--- src/rtl/sw_array_driver.sv ---
// Host-side driver for a linear Smith-Waterman PE array.
// Loads a NUM_PE-base query into the array, streams reference bases into PE0,
// and tracks the best score seen at the last PE. The result is returned with
// its 1-based reference position on a valid/ready port.
module sw_array_driver #(
  parameter int NUM_PE = 16,
  parameter int WIDTH  = 10,
  parameter int POS_W  = 16
) (
  input  logic                    clk,
  input  logic                    rst_n,
  input  logic                    q_valid,
  output logic                    q_ready,
  input  logic [1:0]              q_base,
  input  logic                    ref_valid,
  output logic                    ref_ready,
  input  logic [1:0]              ref_base,
  input  logic                    ref_last,
  output logic [1:0]              arr_S,
  output logic                    arr_store_S,
  output logic [1:0]              arr_T,
  output logic                    arr_init,
  output logic [WIDTH-1:0]        arr_V,
  output logic [WIDTH-1:0]        arr_F,
  input  logic signed [WIDTH-1:0] last_V,
  input  logic                    last_init,
  output logic                    res_valid,
  input  logic                    res_ready,
  output logic signed [WIDTH-1:0] res_score,
  output logic [POS_W-1:0]        res_pos,
  output logic                    res_err
);

  // Query index needs to reach NUM_PE (end of the shift phase).
  localparam int IW = (NUM_PE > 1) ? $clog2(NUM_PE) : 1;
  localparam int SW = $clog2(NUM_PE + 1);
  localparam int DW = $clog2(NUM_PE + 3);
  // An accept at this count brings ref_cnt to its maximum; no further accept fits.
  localparam logic [POS_W-1:0] CNT_LAST = {{(POS_W-1){1'b1}}, 1'b0};

  typedef enum logic [2:0] {
    IDLE,
    LOAD_Q,
    SHIFT_Q,
    STREAM,
    DRAIN,
    DONE
  } state_t;

  state_t                  state;
  logic [1:0]              qbuf [NUM_PE];
  logic [SW-1:0]           qidx;
  logic                    started;
  logic                    err;
  logic [POS_W-1:0]        ref_cnt;
  logic [DW-1:0]           drain_cnt;
  logic [POS_W-1:0]        col_cnt;
  logic [POS_W-1:0]        bpos;
  logic signed [WIDTH-1:0] best;
  logic                    seen_init;

  logic q_acc;
  logic ref_acc;
  logic res_acc;
  logic col_active;
  logic drain_exit;

  assign q_acc      = q_valid & q_ready;
  assign ref_acc    = ref_valid & ref_ready;
  assign res_acc    = res_valid & res_ready;
  assign col_active = (state == STREAM) || (state == DRAIN);
  // Leave on the falling edge of last_init, or on timeout if it never rose.
  assign drain_exit = (seen_init && !last_init) ||
                      (!seen_init && !last_init && (drain_cnt == DW'(NUM_PE + 1)));

  // The array's boundary column is always zero.
  assign arr_V = '0;
  assign arr_F = '0;

  // Control FSM: query load, shift into the array, reference stream, drain, result hold.
  always_ff @(posedge clk or negedge rst_n) begin
    if (!rst_n) begin
      state       <= IDLE;
      q_ready     <= 1'b0;
      ref_ready   <= 1'b0;
      arr_S       <= 2'd0;
      arr_store_S <= 1'b0;
      arr_T       <= 2'd0;
      arr_init    <= 1'b0;
      res_valid   <= 1'b0;
      res_score   <= '0;
      res_pos     <= '0;
      res_err     <= 1'b0;
      qidx        <= '0;
      started     <= 1'b0;
      err         <= 1'b0;
      ref_cnt     <= '0;
      drain_cnt   <= '0;
      for (int i = 0; i < NUM_PE; i++) qbuf[i] <= 2'd0;
    end else begin
      case (state)
        IDLE: begin
          q_ready <= 1'b1;
          if (q_acc) begin
            qbuf[0] <= q_base;
            qidx    <= SW'(1);
            state   <= LOAD_Q;
          end
        end
        LOAD_Q: begin
          if (q_acc) begin
            qbuf[qidx[IW-1:0]] <= q_base;
            if (qidx == SW'(NUM_PE - 1)) begin
              // First shift cycle is presented directly on the transition.
              q_ready     <= 1'b0;
              arr_S       <= qbuf[0];
              arr_store_S <= 1'b1;
              qidx        <= SW'(1);
              state       <= SHIFT_Q;
            end else begin
              qidx <= qidx + 1'b1;
            end
          end
        end
        SHIFT_Q: begin
          arr_store_S <= 1'b0;
          if (qidx == SW'(NUM_PE)) begin
            arr_S     <= 2'd0;
            ref_ready <= 1'b1;
            qidx      <= '0;
            state     <= STREAM;
          end else begin
            arr_S <= qbuf[qidx[IW-1:0]];
            qidx  <= qidx + 1'b1;
          end
        end
        STREAM: begin
          if (ref_acc) begin
            arr_T    <= ref_base;
            arr_init <= 1'b1;
            started  <= 1'b1;
            ref_cnt  <= ref_cnt + 1'b1;
            if (ref_last) begin
              ref_ready <= 1'b0;
              drain_cnt <= '0;
              state     <= DRAIN;
            end else if (ref_cnt == CNT_LAST) begin
              // Counter is full: the next cycle cannot accept and becomes a bubble.
              ref_ready <= 1'b0;
            end
          end else begin
            arr_init <= 1'b0;
            arr_T    <= 2'd0;
            if (started) begin
              // The array cannot stall, so a gap mid-stream aborts the run.
              err       <= 1'b1;
              ref_ready <= 1'b0;
              drain_cnt <= '0;
              state     <= DRAIN;
            end
          end
        end
        DRAIN: begin
          arr_init  <= 1'b0;
          arr_T     <= 2'd0;
          drain_cnt <= drain_cnt + 1'b1;
          if (drain_exit) begin
            res_valid <= 1'b1;
            res_score <= err ? '0 : best;
            res_pos   <= err ? '0 : bpos;
            res_err   <= err;
            state     <= DONE;
          end
        end
        DONE: begin
          if (res_acc) begin
            res_valid <= 1'b0;
            res_score <= '0;
            res_pos   <= '0;
            res_err   <= 1'b0;
            err       <= 1'b0;
            started   <= 1'b0;
            ref_cnt   <= '0;
            drain_cnt <= '0;
            qidx      <= '0;
            for (int i = 0; i < NUM_PE; i++) qbuf[i] <= 2'd0;
            q_ready   <= 1'b1;
            state     <= IDLE;
          end
        end
        default: state <= IDLE;
      endcase
    end
  end

  // Collector: running signed maximum of the last PE's score and where it occurred.
  always_ff @(posedge clk or negedge rst_n) begin
    if (!rst_n) begin
      col_cnt   <= '0;
      bpos      <= '0;
      best      <= '0;
      seen_init <= 1'b0;
    end else if ((state == DONE) && res_acc) begin
      col_cnt   <= '0;
      bpos      <= '0;
      best      <= '0;
      seen_init <= 1'b0;
    end else if (col_active && last_init) begin
      col_cnt   <= col_cnt + 1'b1;
      seen_init <= 1'b1;
      // Strict compare keeps the earliest position on ties.
      if (last_V > best) begin
        best <= last_V;
        bpos <= col_cnt + 1'b1;
      end
    end
  end

endmodule

--- config.mk ---
export PLATFORM = asap7
export DESIGN_NAME = sw_array_driver
export DESIGN_NICKNAME = d
export VERILOG_FILES = /design/src/rtl/sw_array_driver.sv
export SDC_FILE = /design/constraint.sdc
export NUM_CORES = 1
export LEC_CHECK = 0
export BUFFER_PORTS_ARGS = -buffer_cell BUFx4_ASAP7_75t_R
export CORE_MARGIN = 1
export CORE_UTILIZATION = 40
export CORNER = WC
export CTS_CLUSTER_SIZE = 28
export DETAILED_ROUTE_END_ITERATION = 10
export GPL_TIMING_DRIVEN = 0
export PLACE_DENSITY = 0.62
export SLEW_MARGIN = 20
export SYNTH_ARGS = -nofsm -noshare
export SYNTH_HDL_FRONTEND = slang
export SYNTH_SLANG_ARGS = --single-unit
export TNS_END_PERCENT = 100
--- constraint.sdc ---
# times in ps, capacitances in fF
create_clock -name clk -period 1300 [get_ports clk]
set_input_delay 0 -clock clk [delete_from_list [all_inputs] [get_ports clk]]
set_output_delay 0 -clock clk [all_outputs]
set_load 10 [all_outputs]
# After elaboration in Yosys (flattened, before gate mapping)
# Cells that the tools add are included.
# totals
input_bits,21
register_bits,142
elab_cells,184
# classes
muxes,82
bitwise_logic,4
n_eq_ne,21
addsub,4
n_reduce_logical,34
magnitude_cmp,3
# ops
operator,count
$mux W16,9
$mux W32,2
$pmux W16 S2,2
$mux W10,6
$pmux W30 S2,1
$mux W5,8
$add A16 B1 Y16 const B,2
$bwmux W32,1
$mux W3,9
$reduce_and A4 Y1,6
$pmux W10 S2,1
$pmux W5 S4,1
$mux W1,19
$ne A2 B2 Y1 const B,9
$pmux W3 S6,1
$eq A16 B16 Y1 const B,1
$mux W2,8
$reduce_bool A2 Y1,8
$pmux W5 S3,1
$pmux W1 S2,7
$reduce_and A3 Y1,4
$add A5 B1 Y5 const B,2
$eq A5 B5 Y1 const B,2
$gt A10 B10 Y1,1
23 further kinds,37

# Depth between registers and ports, before layout
# Gate-level depths: netlist of the first run.
# logic_depth
word_depth,8
ltp_mapped,9

# Worst setup path after synthesis of the first run
# OpenSTA, ideal clock, no wires.
# synth_timing
path_kind,register -> register
start,reg col_cnt[0]
end,reg col_cnt[15]
arrival_time_ps,537.9
slack_ps,728.8
t_required_ps,1266.7
setup_ps,33.3
stages_incl_launch_ff,9
path_cell_list,DFFASRHQNx1 > BUFx4f > OR5x1 > OR5x1 > BUFx3 > OR4x1 > OR3x1 > XOR2x2 > AND2x4
# synth_between
elab_chain_len,3
# synth_lines
item,line_no,text
"start, declared",57,logic [POS_W-1:0] col_cnt;
"start signal, assigned",209,col_cnt <= col_cnt + 1'b1;
$add A16 B1 Y16,209,
$mux W16,208,end else if (col_active && last_init) begin
$mux W16,203,end else if ((state == DONE) && res_acc) begin
# No other way between the ends. The select of a mux whose other input is x is not followed.
# A chain may end at the register's enable or synchronous reset.

# Worst setup path after layout of the first run
# layout_timing
start,reg state[0]
end,reg best[5]
# layout_between
elab_chain_len,5
# layout_lines
item,line_no,text
"start, declared",50,state_t state;
"start signal, assigned",83,state <= IDLE;
"start signal, assigned",107,state <= LOAD_Q;
"start signal, assigned",119,state <= SHIFT_Q;
$eq A3 B2 Y1 / $eq A3 B3 Y1 (equally long branches),71,assign col_active = (state == STREAM) || (state == DRAIN);
$logic_or A1 B1 Y1,71,
$logic_and A1 B1 Y1,208,
$reduce_bool A2 Y1 (no source line),-,
$reduce_and A2 Y1 (no source line),-,
"end signal, assigned",213,best <= last_V;
"end, declared",59,logic signed [WIDTH-1:0] best;
# Parallel ways exist; a longest one is shown, timed or not.

==> results of run 1 <==
path summary, 6_finish.rpt:
check,start,endpoint,slack [ps],cells past startpoint
worst max-delay path,state[0],best[5],689,10
worst min-delay path,last_init,col_cnt[6],6,5
worst max register to register,state[0],best[5],689,10
worst min register to register,res_pos[13],res_pos[13],83,1
max in group asynchronous,rst_n,ref_ready,1150,8
min in group asynchronous,rst_n,res_score[2],17,7
synthesized netlist by cell type, types with 15 or more instances:
cell	instances
XOR2x2	20
OAI22x1	50
AO21x1	67
NAND2x1	44
OAI21x1	16
BUFx2	79
OR3x1	32
AOI21x1	15
AND3x1	48
INVx1	98
AND2x2	24
DFFASRHQNx1	142
OA211x2	29
AO32x1	16
OR2x2	19
NOR2x1	40
OA21x2	18
cells in the final DEF (no fill, tap or decap), types with 3 or more instances in the layout:
cell type,instances
TIEHIx1,142
NAND2x1,44
BUFx10,17
XNOR2x2,4
OR5x1,7
OA211x2,29
CKINVDCx5p33,3
OA21x2,18
OR3x1,32
BUFx2,136
AND2x2,24
CKINVDCx6p67,3
DFFASRHQNx1,142
AO21x1,67
OAI22x1,50
XOR2x2,20
BUFx4,56
OR4x1,12
AND4x1,6
NOR2x1,40
AOI21x1,15
OAI21x1,16
OR2x2,19
AO32x1,16
TIELOx1,20
AOI211x1,3
INVx1,98
AO22x1,5
AND3x1,48
INVx6,3
registers in the layout, summed over array words and instances, names as in the netlist, 2 cells and up:
signal	count
arr_T	2
qbuf	32
qidx	5
arr_S	2
state	3
res_score	10
best	10
col_cnt	16
ref_cnt	16
drain_cnt	5
res_pos	16
bpos	16
metal layers:
metal	share of wire	track usage	up-vias
M1	-	-	3187
M2	0.42	0.193	4585
M3	0.49	0.158	404
M4	0.072	0.0179	48
M5	0.020	0.0189	0
M6	0	0	0
M7	0	0	-
worst max-delay path: cells and delay by family, from the launching register on:
kind,cells,cell delay [ps]
simple gates,2,122
buf+inv,5,231
compound gates,3,136
flops,1,85
area by class of cell:
class | instances | area share
plain buffers | 81 | 0.0414
clock buffers | 18 | 0.0248
flip-flops and latches | 142 | 0.374
clock inverters | 14 | 0.0229
inverters | 98 | 0.0298
repair buffers | 116 | 0.0761
tie cells | 162 | 0.0492
multi-input cells | 487 | 0.357
well taps | 124 | 0.0251
cells by family after synthesis:
logic type | count (synthesis) | synth area share
xor gates and xnor gates | 24 | 0.0333
buffers and inverters | 179 | 0.0887
other | 2 | 0.000757
DFF | 142 | 0.466
adders and majority gates | 1 | 0.00114
and+or+nand+nor | 238 | 0.187
AOI/OAI and AO/OA | 224 | 0.223
report_power, final:
group | internal [mW] | leakage (nW) | total (mW) | switching [mW]
combinational | 0.106 | 1180 | 0.249 | 0.141
sequential | 0.120 | 280 | 0.149 | 0.0283
clock | 0.0517 | 104 | 0.100 | 0.0485
==> impl_metrics.tcl, run 1 <==
set metrics [dict create \
    drive_gt1_frac 0.310 \
    fillers 1517 \
    fin_ws_ps 689 \
    fin_util 0.507 \
    grt_pass1_vias 7424 \
    fmax_ghz 1.64 \
    cp-end-kind "register" \
    yosysTopAreaCell "DFFASRHQNx1" \
    fin_nets 1126 \
    cts_setup_buffers 0 \
    grt_start_max_net_pins 59 \
    status "finished, final reports clean" \
    antenna_cells 0 \
    vias 8224 \
    fin_hold_ws_ps 5.91 \
    placed_area_um2 133 \
    m2_length_um 955 \
    max_slew.worst_pin.slew_ps 113 \
    core_um2 284 \
    wl_per_cell_um 1.85 \
    cap_violations 0 \
    stdcell_count 1242 \
    avgViaCountPerCell 6.62 \
    htreeDepth 4 \
    seq_area_um2 53.8 \
    start_util 0.407 \
    rows 62 \
    drtAntennaViolNets 0 \
    rsz0062_at_grt "no" \
    hold_path.class "in2reg" \
    ys_seq_elements 142 \
    cpPeakStageDelay_ps 85 \
    ys_warn_count 1 \
    syn_to_final_growth_pct 24.6 \
    wl_m3_um 1130 \
    tritoncts "done" \
    syn-cell-area_um2 116 \
    synth_top_area_share 0.466 \
    cts_hold_buf 58 \
    placedCellCount 1152 \
    drc 0 \
    cts.sinks 142 \
    worstPathMaxFanout 10 \
    io_buffers 56 \
    syn_inst 810 \
    design_area_um2 144 \
    final_hold_viol_count 0 \
    die-area_um2 361 \
    fin_crit_sh 0.470 \
    critPathSlowestCell "DFFASRHQNx1" \
    async_flop_share 1.00 \
    ys_seq_area_frac 0.466 \
    start_kind "register" \
    p_total_uw 498 \
    multi_input_area_um2 51.4 \
    report.final.setup_viol 0 \
    grt_overflow 0 \
    path_cells "BUFx2 > INVx1 > AND3x1 > OA21x2 > OA211x2 > BUFx2 > BUFx2 > AND3x1 > BUFx2 > AO21x1" \
    grt_pass1_wl_um 3720 \
    post-route-min-period_ps 611 \
    die_height_um 19.0 \
    drv_slew 0 \
    place_hpwl_um 1640 \
    clk_path_buf_depth 2 \
    io_pins 77 \
    fin_skew_ps 9.10 \
    clkTransAtPathRegs_ps 25 \
    die_w_um 19.0 \
    critical_path_required_ps 1393 \
    cts-root-buf "BUFx4" \
    synth_ff_type "DFFASRHQNx1" \
    synth.area.top_cells "DFFASRHQNx1 47%, OAI22x1 6.3%, AO21x1 5.1%" \
    drt_iter0_drc 200 \
    ir_drop_uv 1150 \
    globalplace.congestion 0.556 \
    track_usage 0.0793 \
    synth_area_per_cell_um2 0.143 \
    routed_wl_um 2300 \
    crit_arrival_ps 704 \
    tns_ps 0 \
    critPathKind "reg2reg" \
    cts_buffers 17 \
    first_pass_iters 4 \
    wl_m4_um 166 \
    synth.distinct_cells 36 \
    place_ws_ps 700 \
    relSlewSlack 0.646 \
    p_leak_nw 1570 \
    path_common_cell "BUFx2" \
    power.density_nw_per_um2 3460 \
    clk_latency_ps 126 \
]
No activity file was read; power rests on OpenSTA's default activity.
==> run 2: changes to the inputs <==
==> constraint.sdc (replaced) <==
# times in ps, capacitances in fF
create_clock -name clk -period 610 [get_ports clk]
set_input_delay 0 -clock clk [delete_from_list [all_inputs] [get_ports clk]]
set_output_delay 0 -clock clk [all_outputs]
set_load 10 [all_outputs]
==> impl_metrics.tcl, run 2 (synthesized netlist as in run 1, its figures left out) <==
set metrics [dict create \
    tritoncts "done" \
    cts_buffers 17 \
    post-route-min-period_ps 594 \
    grt_overflow 0 \
    grt_start_max_net_pins 59 \
    io_buffers 56 \
    track_usage 0.0792 \
    sw_frac_of_total 0.439 \
    die_height_um 19.0 \
    drtAntennaViolNets 0 \
    rows 62 \
    fin_nets 1130 \
    fin_util 0.509 \
    report.final.setup_viol 0 \
    critical_path_required_ps 703 \
    intPower_uw 593 \
    cts.sinks 142 \
    grt_pass1_wl_um 3720 \
    start_kind "register" \
    p_sw_uw 465 \
    max_slew.worst_pin.slew_ps 114 \
    drt_iter0_drc 200 \
    status "finished, final reports clean" \
    die_w_um 19.0 \
    grt_pass1_vias 7419 \
    wl_m3_um 1120 \
    placed_area_um2 133 \
    tns_ps 0 \
    power_frac_comb 0.499 \
    clk_latency_ps 126 \
    cts-root-buf "BUFx4" \
    fin_skew_ps 9.12 \
    syn_to_final_growth_pct 24.9 \
    hold_path.class "in2reg" \
    critPathKind "reg2reg" \
    m2_length_um 949 \
    htreeDepth 4 \
    clkTransAtPathRegs_ps 25 \
    place_hpwl_um 1640 \
    fin_hold_ws_ps 6.18 \
    crit_arrival_ps 686 \
    cp-end-kind "register" \
    worstPathMaxFanout 7 \
    final_hold_viol_count 0 \
    antenna_cells 0 \
    largest_reg_flops 32 \
    fin_ws_ps 16.5 \
    layout_common_cells "142 x DFFASRHQNx1, 142 x TIEHIx1, 139 x BUFx2, 96 x INVx1, 67 x AO21x1" \
    p_leak_nw 1570 \
    wl_m4_um 169 \
    fin_crit_sh 0.973 \
    vias 8169 \
    drc 0 \
    clkPwrFrac 0.202 \
    p_seq_frac 0.299 \
    die-area_um2 361 \
    start_util 0.407 \
    drive_gt1_frac 0.316 \
    core_um2 284 \
    io_pins 77 \
    cap_violations 0 \
    fmax_ghz 1.68 \
    relSlewSlack 0.643 \
    top_register "qbuf" \
    first_pass_iters 4 \
    drv_slew 0 \
    routed_wl_um 2290 \
    avgViaCountPerCell 6.56 \
    place_ws_ps 10.4 \
    design_area_um2 144 \
    power.density_nw_per_um2 7330 \
    clk_path_buf_depth 2 \
    globalplace.congestion 0.556 \
    ir_drop_uv 2440 \
    wl_per_cell_um 1.84 \
]
-- run 2: changes by cell type in the layout (fill, tap and decap cells not counted) --
cell / previous run / this run
AND3x1: 48 / 47
BUFx2: 136 / 139
AND3x2: 0 / 1
INVx1: 98 / 96
INVx2: 0 / 2
BUFx3: 1 / 2
-- run 2: repair_timing --
item	4_1_cts	5_1_grt
hold buffers	58	0
hold endpoints to repair	197	0
setup endpoints to repair	0	21
setup buffers	0	4
-- run 2: per-stage QoR --
step,instances,power [mW]
after global placement,1150,0.835
after floorplan,970,0.745
after global routing,1246,1.10
after CTS,1242,1.06
after detailed placement,1152,0.839
final,1246,1.06
-- run 2: layer usage --
layer	vias to the layer above	share of wire	GRT usage
M5	0	0.020	0.0189
M3	384	0.49	0.158
M1	3195	-	-
M7	-	0	0
M4	48	0.074	0.0181
M6	0	0	0
M2	4542	0.41	0.193
-- run 2: worst paths after layout --
check                                     to        start  cells past startpoint  slack (ps)
worst min register to register   res_pos[13]  res_pos[13]                      1          83
worst max register to register   col_cnt[15]   col_cnt[0]                      8          16
worst min-delay path              col_cnt[6]    last_init                      5           6
worst max-delay path             col_cnt[15]   col_cnt[0]                      8          16
max in group asynchronous        ref_cnt[10]        rst_n                      8         463
min in group asynchronous       res_score[2]        rst_n                      7          18
-- run 2: critical path: stages (launching register included) --
cell         delay, ps
DFFASRHQNx1         91
BUFx4f              42
OR5x1               90
OR5x1               80
BUFx3               41
OR4x1               80
OR3x1               56
XOR2x2              52
AND2x4              26
-- run 2: power by group through the flow --
| stage | Sequential, mW | Clock, mW | Combinational, mW |
|---|---|---|---|
| after floorplan | 0.311 | 0 | 0.433 |
| after global placement | 0.320 | 0 | 0.515 |
| after detailed placement | 0.321 | 0 | 0.519 |
| after CTS | 0.317 | 0.217 | 0.529 |
| after global routing | 0.322 | 0.225 | 0.553 |
| final | 0.317 | 0.214 | 0.528 |
-- run 2: layout make-up --
cell class                 instances  area [um^2]
sequential                       142         53.8
clock buffer                      18         3.57
buffer                            81         5.98
fill                            1517          139
tie                              162         7.09
clock inverter                    14         3.30
tap                              124         3.62
timing repair buffer             120         11.3
inverter                          98         4.32
multi-input combinational        487         51.4
